File: config.mk
export PLATFORM = ihp-sg13g2
export DESIGN_NAME = datastream_sender
export DESIGN_NICKNAME = d
export VERILOG_FILES = /design/src/rtl/datastream_pkg.sv /design/src/rtl/datastream_fifo.sv /design/src/rtl/datastream_sender.sv
export SDC_FILE = /design/constraint.sdc
export NUM_CORES = 1
export LEC_CHECK = 0
export ABC_CLOCK_PERIOD_IN_PS = 1500
export CAP_MARGIN = 20
export CORE_ASPECT_RATIO = 1.2
export CORE_MARGIN = 35
export CORE_UTILIZATION = 60
export DETAILED_ROUTE_END_ITERATION = 8
export DONT_BUFFER_PORTS = 1
export PLACE_DENSITY_LB_ADDON = 0.3
export SLEW_MARGIN = 5
export SYNTH_ARGS = -nofsm -noshare
export SYNTH_HDL_FRONTEND = slang
export SYNTH_HIERARCHICAL = 1
export SYNTH_SLANG_ARGS = --single-unit
File: constraint.sdc
create_clock -name clk_i -period 1.5 [get_ports clk_i]
set_input_delay 0.225 -clock clk_i [delete_from_list [all_inputs] [get_ports clk_i]]
set_output_delay 0.225 -clock clk_i [all_outputs]
set_load 0.01 [all_outputs]
File: src/rtl/datastream_pkg.sv
`default_nettype none
// +----------------------------------------------------------------------+
// | datastream_pkg : shared types and constants for the datastream sender |
// | Revision 1.0                                                          |
// +----------------------------------------------------------------------+
package datastream_pkg;

  localparam int DATASIZE_DEF = 8;
  localparam int SENT_CNT_W   = 16;

  typedef enum logic [1:0] {
    IDLE = 2'd0,
    SEND = 2'd1,
    GAP  = 2'd2
  } sender_state_t;

endpackage
`default_nettype wire

File: src/rtl/datastream_fifo.sv
`default_nettype none
// +----------------------------------------------------------------------+
// | datastream_fifo : power-of-two FIFO with registered level/full        |
// | Revision 1.0                                                          |
// +----------------------------------------------------------------------+
module datastream_fifo
  import datastream_pkg::*;
#(
  parameter int DATASIZE   = DATASIZE_DEF,
  parameter int FIFO_DEPTH = 8
) (
  input  logic                          clk_i,
  input  logic                          rst_i,
  input  logic                          push_i,
  input  logic [DATASIZE-1:0]           data_i,
  input  logic                          pop_i,
  output logic [DATASIZE-1:0]           head_o,
  output logic [$clog2(FIFO_DEPTH):0]   level_o,
  output logic                          full_o
);

  localparam int AW = $clog2(FIFO_DEPTH);
  localparam int LW = AW + 1;

  if (FIFO_DEPTH < 2 || (FIFO_DEPTH & (FIFO_DEPTH - 1)) != 0) begin : g_bad_depth
    $error("datastream_fifo: FIFO_DEPTH must be a power of two >= 2");
  end

  logic [DATASIZE-1:0] mem_q [FIFO_DEPTH];
  logic [AW-1:0]       wr_ptr_q, wr_ptr_d;
  logic [AW-1:0]       rd_ptr_q, rd_ptr_d;
  logic [LW-1:0]       level_q,  level_d;
  logic                w_push, w_pop;

  assign full_o  = (level_q == LW'(FIFO_DEPTH));
  assign level_o = level_q;
  assign head_o  = mem_q[rd_ptr_q];

  assign w_push = push_i && !full_o;
  assign w_pop  = pop_i && (level_q != '0);

  always_comb begin
    wr_ptr_d = wr_ptr_q;
    rd_ptr_d = rd_ptr_q;
    level_d  = level_q;
    if (w_push) wr_ptr_d = wr_ptr_q + AW'(1);
    if (w_pop)  rd_ptr_d = rd_ptr_q + AW'(1);
    case ({w_push, w_pop})
      2'b10:   level_d = level_q + LW'(1);
      2'b01:   level_d = level_q - LW'(1);
      default: level_d = level_q;
    endcase
  end

  always_ff @(posedge clk_i or posedge rst_i) begin
    if (rst_i) begin
      wr_ptr_q <= '0;
      rd_ptr_q <= '0;
      level_q  <= '0;
    end else begin
      wr_ptr_q <= wr_ptr_d;
      rd_ptr_q <= rd_ptr_d;
      level_q  <= level_d;
    end
  end

  // Storage is deliberately left out of reset; pointers alone define validity.
  always_ff @(posedge clk_i) begin
    if (w_push) mem_q[wr_ptr_q] <= data_i;
  end

endmodule
`default_nettype wire

File: src/rtl/datastream_sender.sv
`default_nettype none
// +----------------------------------------------------------------------+
// | datastream_sender : FIFO-buffered valid/ready streamer with bursts    |
// | Revision 1.0                                                          |
// +----------------------------------------------------------------------+
module datastream_sender
  import datastream_pkg::*;
#(
  parameter int DATASIZE   = DATASIZE_DEF,
  parameter int FIFO_DEPTH = 8,
  parameter int BURST_LEN  = 4,
  parameter int GAP_CYCLES = 2
) (
  input  logic                          clk_i,
  input  logic                          rst_i,
  input  logic [DATASIZE-1:0]           wr_data_i,
  input  logic                          wr_en_i,
  output logic                          full_o,
  output logic [$clog2(FIFO_DEPTH):0]   level_o,
  output logic [DATASIZE-1:0]           data_o,
  output logic                          valid_o,
  input  logic                          ready_i,
  output logic [SENT_CNT_W-1:0]         sent_count_o
);

  localparam int LW = $clog2(FIFO_DEPTH) + 1;
  localparam int BW = (BURST_LEN > 1) ? $clog2(BURST_LEN) : 1;
  localparam int GW = (GAP_CYCLES > 1) ? $clog2(GAP_CYCLES) : 1;
  localparam logic [BW-1:0] BURST_LAST = BW'(BURST_LEN - 1);
  localparam logic [GW-1:0] GAP_LAST   = GW'(GAP_CYCLES - 1);
  localparam bit            GAP_EN     = (GAP_CYCLES > 0);

  sender_state_t           state_q, state_d;
  logic [BW-1:0]           burst_q, burst_d;
  logic [GW-1:0]           gap_q,   gap_d;
  logic [SENT_CNT_W-1:0]   sent_q,  sent_d;
  logic [DATASIZE-1:0]     w_head;
  logic                    w_xfer;
  logic                    w_push_ok;

  assign w_xfer       = (state_q == SEND) && ready_i;
  assign w_push_ok    = wr_en_i && !full_o;
  assign sent_count_o = sent_q;

  datastream_fifo #(
    .DATASIZE   (DATASIZE),
    .FIFO_DEPTH (FIFO_DEPTH)
  ) u_fifo (
    .clk_i   (clk_i),
    .rst_i   (rst_i),
    .push_i  (wr_en_i),
    .data_i  (wr_data_i),
    .pop_i   (w_xfer),
    .head_o  (w_head),
    .level_o (level_o),
    .full_o  (full_o)
  );

  always_ff @(posedge clk_i or posedge rst_i) begin
    if (rst_i) begin
      state_q <= IDLE;
      burst_q <= '0;
      gap_q   <= '0;
      sent_q  <= '0;
    end else begin
      state_q <= state_d;
      burst_q <= burst_d;
      gap_q   <= gap_d;
      sent_q  <= sent_d;
    end
  end

  always_comb begin
    state_d = state_q;
    burst_d = burst_q;
    gap_d   = gap_q;
    sent_d  = w_xfer ? sent_q + SENT_CNT_W'(1) : sent_q;
    case (state_q)
      IDLE: begin
        if (level_o != '0) state_d = SEND;
      end
      SEND: begin
        if (w_xfer) begin
          if (GAP_EN && (burst_q == BURST_LAST)) begin
            state_d = GAP;
            burst_d = '0;
            gap_d   = '0;
          end else begin
            burst_d = burst_q + BW'(1);
            // Leaving the last word behind only if a push refills the FIFO.
            if ((level_o > LW'(1)) || w_push_ok) state_d = SEND;
            else                                 state_d = IDLE;
          end
        end
      end
      GAP: begin
        if (gap_q == GAP_LAST) state_d = IDLE;
        else                   gap_d   = gap_q + GW'(1);
      end
      default: state_d = IDLE;
    endcase
  end

  always_comb begin
    valid_o = (state_q == SEND);
    data_o  = valid_o ? w_head : '0;
  end

endmodule
`default_nettype wire

; ---- Yosys cells after proc, flatten, opt, wreduce, memory -nomap -nowiden
; Memory sizes are Yosys's and may differ from the RTL's.
; Index checks and enable logic that the tools add are counted.
[word_totals]
word_cells = 53
ramBits = 64
n_memories = 1
reg_bits = 31
[memory_table]
columns = name, words, width, rd, rd_clocked_by_memory_dff, write_ports, line_no
row1 = u_fifo.mem_q, 8, 8, 1, 0, 1, datastream_fifo.sv:29  ; logic [DATASIZE-1:0] mem_q [FIFO_DEPTH];
[op_classes]
eq_ne = 10
n_reduce_logical = 12
n_addsub = 7
order_cmp = 1
n_mux = 15
[op_table]
columns = cell, count
row1 = $add 16x1->16 const B, 1
row2 = $mux 2, 5
row3 = $mux 8, 1
row4 = $pmux 4 s2, 1
row5 = $add 3x1->3 const B, 2
row6 = $eq 2x2->1 const B, 3
row7 = $mux 1, 6
row8 = $ne 2x1->1 const B, 3
row9 = $pmux 2 s3, 1
row10 = $reduce_and 3->1, 2
row11 = $add 4x1->4 const B, 1
row12 = $eq 2x1->1 const B, 2
row13 = $eq 4x4->1 const B, 1
row14 = $gt 4x1->1 const B, 1
row15 = $reduce_bool 2->1, 2
row16 = $reduce_bool 4->1, 1
row17 = $sub 4x1->4 const B, 1
row18 = $logic_and 1x1->1, 3
row19 = $add 2x1->2 const B, 1
row20 = $logic_not 2->1, 1
row21 = $ne 2x2->1 const B, 1
row22 = $pmux 1 s2, 1
row23 = $reduce_and 2->1, 1
row24 = $add 1x1->1 const B, 1
row25 = 2 further kinds, 2

; ---- Depth between registers and ports, before layout
; Gate-level depths: netlist of run 1.
[depth]
depth_word = 8
ltp_mapped = 8
mapped_depth_nobuf = 7

; ---- Modules after synthesis
; Netlist of run 1, hierarchy kept.
[modules_own_cells]
columns = module, cells_each, n_inst, seq_area_each_um2, area_per_inst_um2
row1 = datastream_fifo, 239, 1, 3625.2, 6337.7
row2 = datastream_sender, 88, 1, 1028.8, 1741.7

; ---- Worst setup path before layout of run 1
; OpenSTA, ideal clock, no wires.
[synth_path]
kind = reg-to-reg
startpoint = register state_q[1]
endpoint = register u_fifo.rd_ptr_q[2]
arrival_time_ns = 1.143
period_less_slack_ns = 1.270
setup_ns = 0.128
t_required_ns = 1.372
stages_incl_launch_ff = 9
setup_slack_ns = 0.230
cell_sequence = dfrbpq_1 > nand2b_2 > inv_1 > and2_1 > buf_1 > inv_1 > a21oi_1 > nand3_1 > xnor2_1
[synth_via]
elab_chain_cells = 3
[synth_lines]
columns = element, line_no
row1 = "start, declared", datastream_sender.sv:33  ; sender_state_t state_q, state_d;
row2 = "start signal, assigned", datastream_sender.sv:66  ; state_q <= state_d;
row3 = $eq 2x1->1, n/a
row4 = via valid_o, datastream_sender.sv:21  ; output logic valid_o,
row5 = $logic_and 1x1->1, datastream_sender.sv:41  ; assign w_xfer = (state_q == SEND) && ready_i;
row6 = via w_xfer, datastream_sender.sv:38  ; logic w_xfer;
row7 = $logic_and 1x1->1, datastream_fifo.sv:40  ; assign w_pop = pop_i && (level_q != '0);
row8 = "end signal, assigned", datastream_fifo.sv:62  ; rd_ptr_q <= rd_ptr_d;
row9 = "end, declared", datastream_fifo.sv:31  ; logic [AW-1:0] rd_ptr_q, rd_ptr_d;
; The timed path passes the listed nets, and every way through them passes these cells.
; A chain may end at the register's enable or synchronous reset.

; ---- Worst setup path after layout of run 1
[layout_path]
startpoint = register u_fifo.rd_ptr_q[0]
endpoint = output port data_o[4]
[layout_via]
elab_chain_cells = 2
[layout_lines]
columns = element, line_no
row1 = $mem_v2 8x8, n/a
row2 = via w_head[4], datastream_sender.sv:37  ; logic [DATASIZE-1:0] w_head;
row3 = $mux 8, datastream_sender.sv:106  ; data_o = valid_o ? w_head : '0;
row4 = "end, declared", datastream_sender.sv:20  ; output logic [DATASIZE-1:0] data_o,
; The timed path passes the listed nets, and every way through them passes these cells.

==> flow_metrics.env, run 1 <==
export IMPL_run_status="finished, violations left"
export IMPL_violations="fanout limit"
export IMPL_antenna_left=0
export IMPL_syn2layout_area_growth_pct=14.28
export IMPL_final_wirelength_mm=13.79
export IMPL_die_area_um2=34680
export IMPL_synth_lib_cells_used_distinct=31
export IMPL_number_of_vias_after_detailed_routing=2712
export IMPL_cp_cell_sequence="buf_8, mux4_1, mux2_1, and2_1"
export IMPL_wl_per_cell_um=32.15
export IMPL_synthFlopType="sg13g2_dfrbpq_1"
export IMPL_crit_slowest_cell="sg13g2_mux4_1"
export IMPL_number_of_standard_cells_after_synthesis=327
export IMPL_final_layout_size_suffix_gt1_frac=0.08159
export IMPL_drc_errors=0
export IMPL_timing_final_setup_violations=0
export IMPL_grt_pass1_vias=2689
export IMPL_overall_power_after_layout_mw=9.529
export IMPL_yosys_area_share_simple=0.08938
export IMPL_detailedRoute_firstPassIterationCount=4
export IMPL_die_width_um=175.9
export IMPL_clock_sink_count=95
export IMPL_final_net_count=442
export IMPL_grt_max_degree=17
export IMPL_least_margin_pin_slew_ns=0.6288
export IMPL_yosys_top_cells_count="sg13g2_dfrbpq_1 (95), sg13g2_mux2_1 (72), sg13g2_xnor2_1 (18)"
export IMPL_clock_skew_ns=0.004270
export IMPL_ctsHtreeMaxLevel=4
export IMPL_fanout_violations=1
export IMPL_tritoncts="built"
export IMPL_count_leader_synth="sg13g2_dfrbpq_1"
export IMPL_cts_buffers_inserted=17
export IMPL_antenna_cells=0
export IMPL_regToRegEndpoint="u_fifo/mem_q[1][1]"
export IMPL_fmax_ghz=0.7066
export IMPL_maxCapViolCount=0
export IMPL_synth_mux_area_fraction=0.2371
export IMPL_worst_ir_drop_vdd_uv=7518
export IMPL_finalHoldViolCount=0
export IMPL_fp_dieH_um=197.1
export IMPL_slew_headroom=0.7492
export IMPL_route_layer_metal2_wl_mm=7.464
export IMPL_hold_crit_class="primary input to register"
export IMPL_tns_ns=0
export IMPL_synth_comb_area_leader="multiplexers"
export IMPL_io_buffers=0
export IMPL_initial_utilization=0.6325
export IMPL_drt_first_iter_violations=145
export IMPL_synth_xor_area_share=0.04671
export IMPL_final_max_slew_viol_count=0
export IMPL_first_pass_grt_wire_length_mm=19.99
export IMPL_gpl_final_weighted_congestion=0.4887
export IMPL_netlist_area_um2=8080
export IMPL_worstSetupEndpoint="data_o[4]"
export IMPL_critPathLaunchType="register"
export IMPL_finalNonFillerCells=429
export IMPL_worstPathArrival_ns=1.19
export IMPL_synthesis_area_per_instance_um2=24.71
export IMPL_dp_hpwl_mm=9.752
export IMPL_ff2ff_path_depth=4
export IMPL_grt_antenna_before_repair=0
export IMPL_ys_ff_latch=95
export IMPL_wl_metal4_um=191
export IMPL_yosys_warnings=4
export IMPL_cp_required_ns=1.27
export IMPL_yosys_area_top_type="sg13g2_dfrbpq_1"
export IMPL_r2r_setup_slack_ns=0.12
export IMPL_clockRootBuffer="sg13g2_buf_4"
export IMPL_compound_cell_area_share_of_the_yosys_netlist=0.01997
export IMPL_overall_global_routing_resource_usage=0.05226
export IMPL_core_region_area_um2=12770
export IMPL_synth_seq_area_share=0.5760
export IMPL_cellLeakagePower_nw=289.4
export IMPL_placement_rows=32
export IMPL_power_density_cell_area_nw_per_um2=1032
export IMPL_utilization=0.7229
export IMPL_worst_r2r_startpoint="u_fifo/wr_ptr_q[1]"
export IMPL_maximum_buffer_depth_of_the_clock_tree=2
export IMPL_critPathMaxStageDelay_ns=0.24
export IMPL_synth_top_area_frac=0.5760
export IMPL_worst_setup_hold_path_clk_slew_ns=0.04
export IMPL_grt_setup_unrepaired="no"
export IMPL_detailedPlace_worstSlack_ns=0.1260
export IMPL_clock_latency_ns=0.34
export IMPL_post_place_cells=394
export IMPL_critical_path_endpoint_type="output port"
export IMPL_setup_worst_path_class="register to output port"
export IMPL_finalWorstSetupSlack_ns=0.08474
export IMPL_final_period_utilization=0.9435
export IMPL_tap_cells=0
export IMPL_final_critical_path_time_including_i_o_delays_and_setup_ns=1.415
export IMPL_globalRoute_totalOverflow=0
export IMPL_top_level_ports=42
export IMPL_netlist_top_cells_area="sg13g2_dfrbpq_1 (58%), sg13g2_mux2_1 (16%), sg13g2_mux4_1 (7.5%)"
export IMPL_via_per_inst=6.322
export IMPL_routed_wl_metal3_mm=6.137
export IMPL_timing_critical_path_from="u_fifo/rd_ptr_q[0]"
export IMPL_fillers=511
export IMPL_cp_max_fo=8
-- layer usage --
| layer | GRT usage | up-vias | part of all wire |
|---|---|---|---|
| Metal1 | - | 1409 | - |
| Metal2 | 0.1277 | 1271 | 0.54 |
| Metal3 | 0.08510 | 32 | 0.44 |
| Metal4 | 0.0005017 | 0 | 0.014 |
| Metal5 | 0 | - | 0 |
-- cells in the final DEF, fill, tap and decap left out, types with 5 or more instances in the layout --
master / n
sg13g2_nor2b_1: 5
sg13g2_o21ai_1: 5
sg13g2_dlygate4sd3_1: 17
sg13g2_nand3_1: 12
sg13g2_dfrbpq_1: 94
sg13g2_nand2_1: 16
sg13g2_and2_1: 12
sg13g2_nand4_1: 5
sg13g2_inv_1: 11
sg13g2_mux4_1: 16
sg13g2_buf_1: 12
sg13g2_buf_2: 5
sg13g2_buf_8: 18
sg13g2_xnor2_1: 18
sg13g2_a21oi_1: 6
sg13g2_xor2_1: 8
sg13g2_tiehi: 64
sg13g2_mux2_1: 72
-- how the worst min path moves through the flow --
| stage | start | endpoint | slack [ns] | depth (start not counted) |
|---|---|---|---|---|
| 4_1_cts | wr_data_i[4] | u_fifo/mem_q[5][4] | 0.003 | 1 |
| 5_1_grt | wr_data_i[7] | u_fifo/mem_q[1][7] | 0.002 | 1 |
| 3_5_place_dp | burst_q[1] | burst_q[1] | 0.29 | 1 |
| 3_3_place_gp | state_q[1] | state_q[0] | 0.27 | 1 |
| 2_1_floorplan | state_q[1] | state_q[0] | 0.25 | 1 |
| 6_report | wr_en_i | u_fifo/wr_ptr_q[1] | 0.01 | 2 |
-- sequential cells by signal, summed over array words and instances, names as in the netlist --
register and count:
u_fifo/rd_ptr_q 3, u_fifo/mem_q 64, burst_q 2, u_fifo/wr_ptr_q 3, sent_count_o 16, u_fifo/level_o 4
state_q 2, gap_q 1
-- cell families (layout without fill, tap and decap cells) --
family | count (synthesis) | count (layout)
muxes | 88 | 88
DFF | 95 | 95
xor gates and xnor gates | 26 | 26
and+or+nand+nor | 74 | 74
other | 1 | 64
buffers and inverters | 27 | 66
AOI/OAI and AO/OA | 16 | 16
-- per-stage QoR --
step / area [um^2] / hold slack (ns)
after floorplan: 8537 / 0.2545
after global routing: 9233 / 0.002190
after global placement: 8522 / 0.2662
after detailed placement: 8522 / 0.2875
after CTS: 8963 / 0.003092
final: 9233 / 0.01360
-- where the power goes --
| group | total, mW | internal, mW | switching [mW] |
|---|---|---|---|
| Clock | 1.40 | 0.806 | 0.598 |
| Sequential | 5.50 | 4.96 | 0.539 |
| Combinational | 2.62 | 1.58 | 1.04 |
| Total | 9.53 | 7.35 | 2.18 |
-- cell type report --
class	instances	area [um^2]	share of cell area
tie	64	464.5	0.05030
inverter	11	65.32	0.007074
multi-input combinational	204	3179	0.3443
timing repair buffer	37	471.7	0.05109
clock inverter	1	5.443	0.0005895
clock buffer	17	391.9	0.04244
sequential	95	4656	0.5042
-- worst max-delay path, delay by kind of cell, from the launching register on --
kind / cells / cell delay [ns]
buf+inv: 1 / 0.13
flops: 1 / 0.23
mux: 2 / 0.37
simple gates: 1 / 0.13
-- timing repair --
| action | 4_1_cts | 5_1_grt |
|---|---|---|
| endpoints found under the hold margin | 1 | 40 |
| hold buffers | 1 | 16 |
| setup buffers | 0 | 0 |
| resized for setup | 5 | 3 |
| endpoints found under the setup margin | 8 | 8 |
Power figures use the tool's default switching activity.
==> run 2, diff against run 1 <==
--- a/config.mk
+++ b/config.mk
@@ -13,6 +13,7 @@
 export DETAILED_ROUTE_END_ITERATION = 8
 export DONT_BUFFER_PORTS = 1
 export PLACE_DENSITY_LB_ADDON = 0.3
+export REMOVE_ABC_BUFFERS = 1
 export SLEW_MARGIN = 5
 export SYNTH_ARGS = -nofsm -noshare
 export SYNTH_HDL_FRONTEND = slang
==> run 2 against run 1 <==
The flow still finishes with violations (fanout limit). Clock skew shrank 0.0012 ns. Core utilization is essentially flat. Non-clock buffer count grew 2. Register-to-register slack gained 0.03 ns. Cell count grew 0.47%. Maximum frequency is essentially flat. Critical path depth is the same. Sequential power is essentially flat. Sequential share of layout area is essentially flat. Clock power is essentially flat. Die area is the same. Setup slack gained 0.00086 ns.
==> flow_metrics.env, run 2 (synthesis results as in run 1) <==
export IMPL_multiInputGateArea_um2=3182
export IMPL_dp_hpwl_mm=9.460
export IMPL_fanout_violations=1
export IMPL_first_pass_grt_wire_length_mm=20.04
export IMPL_violations="fanout limit"
export IMPL_antenna_cells=0
export IMPL_timing_final_setup_violations=0
export IMPL_final_common_cell="sg13g2_dfrbpq_1"
export IMPL_grt_setup_unrepaired="no"
export IMPL_die_width_um=175.9
export IMPL_final_max_slew_viol_count=0
export IMPL_cp_required_ns=1.27
export IMPL_antenna_left=0
export IMPL_critPathMaxStageDelay_ns=0.25
export IMPL_final_period_utilization=0.9429
export IMPL_fp_dieH_um=197.1
export IMPL_run_status="finished, violations left"
export IMPL_io_buffers=0
export IMPL_initial_utilization=0.6325
export IMPL_largest_register="u_fifo/mem_q"
export IMPL_number_of_vias_after_detailed_routing=2678
export IMPL_crit_slowest_cell="sg13g2_dfrbpq_1"
export IMPL_final_critical_path_time_including_i_o_delays_and_setup_ns=1.414
export IMPL_clock_sink_count=95
export IMPL_syn2layout_area_growth_pct=14.33
export IMPL_count_of_cell_instances_traversed_by_the_critical_path=4
export IMPL_tritoncts="built"
export IMPL_worst_setup_hold_path_clk_slew_ns=0.04
export IMPL_post_place_cells=395
export IMPL_grt_antenna_before_repair=0
export IMPL_critPathLaunchType="register"
export IMPL_power_density_cell_area_nw_per_um2=1029
export IMPL_cellLeakagePower_nw=291.5
export IMPL_placement_rows=32
export IMPL_ff2ff_path_depth=5
export IMPL_detailedRoute_firstPassIterationCount=4
export IMPL_clock_latency_ns=0.34
export IMPL_cp_bufs_invs=1
export IMPL_overall_global_routing_resource_usage=0.05157
export IMPL_tns_ns=0
export IMPL_setup_worst_path_class="register to output port"
export IMPL_largest_register_ffs=64
export IMPL_tap_cells=0
export IMPL_grt_pass1_vias=2755
export IMPL_via_per_inst=6.213
export IMPL_finalHoldViolCount=0
export IMPL_clockRootBuffer="sg13g2_buf_4"
export IMPL_globalRoute_totalOverflow=0
export IMPL_maxCapViolCount=0
export IMPL_sequential_cell_area_um2=4656
export IMPL_maximum_buffer_depth_of_the_clock_tree=2
export IMPL_finalNonFillerCells=431
export IMPL_cp_max_fo=8
export IMPL_fmax_ghz=0.7070
export IMPL_least_margin_pin_slew_ns=0.6917
export IMPL_hold_crit_class="primary input to register"
export IMPL_leading_cell_types_in_the_layout_fill_and_taps_excluded="sg13g2_dfrbpq_1 (94), sg13g2_mux2_1 (72), sg13g2_tiehi (64), sg13g2_xnor2_1 (18), sg13g2_buf_8 (18)"
export IMPL_slew_headroom=0.7241
export IMPL_grt_max_degree=17
export IMPL_final_layout_size_suffix_gt1_frac=0.08353
export IMPL_worst_ir_drop_vdd_uv=6669
export IMPL_drt_first_iter_violations=146
export IMPL_worstPathArrival_ns=1.19
export IMPL_gpl_final_weighted_congestion=0.4870
export IMPL_ctsHtreeMaxLevel=4
export IMPL_wl_per_cell_um=30.79
export IMPL_drc_errors=0
export IMPL_utilization=0.7232
export IMPL_top_level_ports=42
export IMPL_final_net_count=444
export IMPL_worst_hold_path_cells=2
export IMPL_critical_path_endpoint_type="output port"
export IMPL_cts_buffers_inserted=17
export IMPL_cpLargestDelayFamily="multiplexers"
export IMPL_cp_cell_sequence="buf_2, mux4_1, mux2_1, and2_1"
export IMPL_final_wirelength_mm=13.27
export IMPL_overall_power_after_layout_mw=9.507
export IMPL_die_area_um2=34680
export IMPL_core_region_area_um2=12770
export IMPL_clock_skew_ns=0.003088
export IMPL_fillers=495
## run 2: changes by cell type in the layout (fill, tap and decap cells not counted)
cell / before / now
sg13g2_a21oi_1: 6 / 5
sg13g2_a21oi_2: 0 / 1
sg13g2_and2_1: 12 / 13
sg13g2_and2_2: 1 / 0
sg13g2_buf_1: 12 / 16
sg13g2_buf_2: 5 / 4
sg13g2_buf_4: 2 / 4
sg13g2_dlygate4sd3_1: 17 / 14
## run 2: worst register-to-register path: stages (launching register included)
cell,delay [ns]
sg13g2_dfrbpq_1,0.20
sg13g2_nor3_2,0.06
sg13g2_nand2_2,0.08
sg13g2_inv_4,0.06
sg13g2_nor4_2,0.54
sg13g2_mux2_1,0.28
## run 2: metal layers
metal   vias up  GRT usage  routed length (um)
Metal1     1405          -                   -
Metal2     1224     0.1309                7426
Metal3       49    0.07972                5604
Metal4        0  0.0008780                 241
Metal5        -          0                   0
## run 2: final timing paths
kind	start	end	slack [ns]
max	u_fifo/rd_ptr_q[1]	data_o[6]	0.09
min	wr_en_i	u_fifo/wr_ptr_q[1]	0.01
max reg2reg	u_fifo/level_o[1]	u_fifo/mem_q[2][4]	0.15
min reg2reg	burst_q[1]	burst_q[1]	0.30
max in group asynchronous	rst_i	sent_count_o[7]	1.05
min in group asynchronous	rst_i	u_fifo/wr_ptr_q[2]	0.11
## run 2: area by class of cell
type / count / share of cell area
Clock buffer: 17 / 0.04243
Clock inverter: 1 / 0.0005893
Inverter: 11 / 0.007071
Multi-Input combinational cell: 204 / 0.3445
Sequential cell: 95 / 0.5040
Tie cell: 64 / 0.05028
Timing Repair Buffer: 39 / 0.05107
## run 2: through the flow
| step | area (um^2) | setup WS, ns | hold slack [ns] |
|---|---|---|---|
| CTS | 8965 | 0.02485 | 0.001909 |
| global route | 9237 | 0.009358 | 0.0001086 |
| finish | 9237 | 0.08560 | 0.009632 |
| detailed placement | 8549 | 0.01702 | 0.2919 |
| global placement | 8549 | 0.1060 | 0.2704 |
| floorplan | 8361 | 0.09181 | 0.2545 |
## run 2: timing repair
item                                    CTS  global route
endpoints found under the hold margin     0            32
resized for setup                         2             2
endpoints found under the setup margin    9            15
setup buffers                             1             3
hold buffers                              0            14
pin swaps                                 1             1
## run 2: report_power, final
group / total [mW] / switching (mW) / internal [mW]
combinational: 2.62 / 1.03 / 1.60
clock: 1.40 / 0.593 / 0.807
sequential: 5.48 / 0.521 / 4.96
==> run 3, diff against run 2 <==
--- a/config.mk
+++ b/config.mk
@@ -12,7 +12,7 @@
 export CORE_UTILIZATION = 60
 export DETAILED_ROUTE_END_ITERATION = 8
 export DONT_BUFFER_PORTS = 1
-export PLACE_DENSITY_LB_ADDON = 0.3
+export PLACE_DENSITY = 0.8
 export REMOVE_ABC_BUFFERS = 1
 export SLEW_MARGIN = 5
 export SYNTH_ARGS = -nofsm -noshare
==> run 3 against run 2 <==
The flow still finishes with violations (fanout limit). Setup slack gained 0.032 ns. Hold slack gained 0.0046 ns. Die area is the same. Combinational power is essentially flat. Maximum frequency grew 2.3%. Sequential power is essentially flat. Global-route usage is essentially flat. Clock power is essentially flat. First-iteration DRC count grew 0.68%. Sequential share of layout area shrank 0.30 points. Cell area grew 0.63%.
==> flow_metrics.env, run 3 (synthesis results as in run 1) <==
export IMPL_violations="fanout limit"
export IMPL_slew_headroom=0.7581
export IMPL_share_seq_of_total_power=0.575
export IMPL_final_wirelength_mm=13.32
export IMPL_relative_contribution_of_the_clock_network_to_total_power=0.145
export IMPL_cp_required_ns=1.72
export IMPL_worst_setup_hold_path_clk_slew_ns=0.03
export IMPL_worst_ir_drop_vdd_uv=12330
export IMPL_timing_final_setup_violations=0
export IMPL_die_width_um=175.9
export IMPL_run_status="finished, violations left"
export IMPL_clock_sink_count=95
export IMPL_fillers=515
export IMPL_worst_hold_startpoint="wr_en_i"
export IMPL_antenna_left=0
export IMPL_maxCapViolCount=0
export IMPL_top_level_ports=42
export IMPL_detailedRoute_firstPassIterationCount=4
export IMPL_power_net_switching_mw=2.137
export IMPL_via_per_inst=6.137
export IMPL_io_buffers=0
export IMPL_multiInputGateArea_um2=3182
export IMPL_critical_path_endpoint_type="register"
export IMPL_tns_ns=0
export IMPL_final_layout_size_suffix_gt1_frac=0.08467
export IMPL_initial_utilization=0.6325
export IMPL_timing_critical_path_from="u_fifo/wr_ptr_q[1]"
export IMPL_utilization=0.7277
export IMPL_fin_area_um2=9295
export IMPL_tritoncts="built"
export IMPL_drt_first_iter_violations=147
export IMPL_internal_power_mw=7.369
export IMPL_core_region_area_um2=12770
export IMPL_final_net_count=450
export IMPL_clockRootBuffer="sg13g2_buf_4"
export IMPL_finalHoldViolCount=0
export IMPL_least_margin_pin_slew_ns=0.6067
export IMPL_syn2layout_area_growth_pct=15.05
export IMPL_cellLeakagePower_nw=284.7
export IMPL_combinationalPowerShare=0.279
export IMPL_sw_frac_of_total=0.2248
export IMPL_globalRoute_totalOverflow=0
export IMPL_final_common_cell="sg13g2_dfrbpq_1"
export IMPL_sequential_cell_area_um2=4658
export IMPL_post_place_cells=400
export IMPL_leading_cell_types_in_the_layout_fill_and_taps_excluded="sg13g2_dfrbpq_1 (93), sg13g2_mux2_1 (72), sg13g2_tiehi (64), sg13g2_buf_1 (20)"
export IMPL_finalNonFillerCells=437
export IMPL_placement_rows=32
export IMPL_antenna_cells=0
export IMPL_wl_per_cell_um=30.47
export IMPL_die_area_um2=34680
export IMPL_first_pass_grt_wire_length_mm=19.89
export IMPL_largest_register_ffs=64
export IMPL_grt_antenna_before_repair=0
export IMPL_tap_cells=0
export IMPL_post_dp_cell_area_um2=8577
export IMPL_cts_buffers_inserted=17
export IMPL_gpl_final_weighted_congestion=0.4863
export IMPL_grt_setup_unrepaired="no"
export IMPL_dp_hpwl_mm=9.593
export IMPL_overall_global_routing_resource_usage=0.05162
export IMPL_fanout_violations=1
export IMPL_fmax_ghz=0.7232
export IMPL_worst_r2r_startpoint="u_fifo/wr_ptr_q[1]"
export IMPL_fp_dieH_um=197.1
export IMPL_clock_latency_ns=0.34
export IMPL_grt_max_degree=17
export IMPL_worstPathArrival_ns=1.60
export IMPL_hold_crit_class="primary input to register"
export IMPL_worst_hold_slack_ns=0.01427
export IMPL_maximum_buffer_depth_of_the_clock_tree=2
export IMPL_clock_skew_ns=0.003716
export IMPL_largest_register="u_fifo/mem_q"
export IMPL_final_period_utilization=0.9218
export IMPL_final_critical_path_time_including_i_o_delays_and_setup_ns=1.383
export IMPL_drc_errors=0
export IMPL_power_density_cell_area_nw_per_um2=1023
export IMPL_ctsHtreeMaxLevel=4
export IMPL_critPathLaunchType="register"
export IMPL_number_of_vias_after_detailed_routing=2682
export IMPL_cp_max_fo=8
export IMPL_final_max_slew_viol_count=0
export IMPL_setup_worst_path_class="register to register"
export IMPL_grt_pass1_vias=2706
run 3: cell count changes in the layout (fill, tap and decap cells not counted), sizes merged:
cell / delta
buf: +4
dlygate4sd3: +2
run 3: through the flow:
step                      power, mW  setup slack [ns]
after floorplan               7.419           0.09181
after global placement        8.030            0.1098
after detailed placement      8.118           0.01107
after CTS                     9.543          0.001828
after global routing          9.965           0.01906
final                         9.507            0.1173
run 3: layer usage:
| metal | wire [um] | global-route usage | vias up | share of wire |
|---|---|---|---|---|
| Metal5 | 0 | 0 | - | 0 |
| Metal4 | 319 | 0 | 0 | 0.024 |
| Metal3 | 5887 | 0.08091 | 57 | 0.44 |
| Metal2 | 7109 | 0.1306 | 1208 | 0.53 |
| Metal1 | - | - | 1417 | - |
run 3: repair_timing:
action                                  4_1_cts  5_1_grt
hold buffers                                  1       15
setup buffers                                 0        3
endpoints found under the setup margin        8       17
pin swaps                                     0        2
hold endpoints to repair                      1       44
resized for setup                             4        2
run 3: path summary, 6_finish.rpt:
check,to,slack [ns],cells after the start
max,u_fifo/mem_q[1][0],0.12,4
min,u_fifo/wr_ptr_q[1],0.01,2
max reg2reg,u_fifo/mem_q[1][0],0.12,4
min reg2reg,state_q[0],0.29,1
max in group asynchronous,sent_count_o[7],1.14,2
min in group asynchronous,u_fifo/level_o[1],0.05,1
run 3: cell type report:
type	instances	share of cell area
inverter	11	0.007027
timing repair buffer	45	0.05680
tie	64	0.04997
sequential	95	0.5011
clock buffer	17	0.04216
multi-input combinational	204	0.3424
clock inverter	1	0.0005856
run 3: critical path, stage by stage, from the launching register on:
cell and delay (ns):
sg13g2_dfrbpq_1 0.23, sg13g2_nand2b_1 0.15, sg13g2_nor2_1 0.12, sg13g2_nand3_1 0.52
sg13g2_mux2_1 0.25
run 3: power by group through the flow:
| stage | clock network [mW] | logic, mW | registers (mW) |
|---|---|---|---|
| 2_1_floorplan | 0 | 1.91 | 5.51 |
| 3_3_place_gp | 0 | 2.55 | 5.48 |
| 3_5_place_dp | 0 | 2.59 | 5.53 |
| 4_1_cts | 1.41 | 2.64 | 5.49 |
| 5_1_grt | 1.50 | 2.90 | 5.57 |
| 6_report | 1.38 | 2.65 | 5.47 |
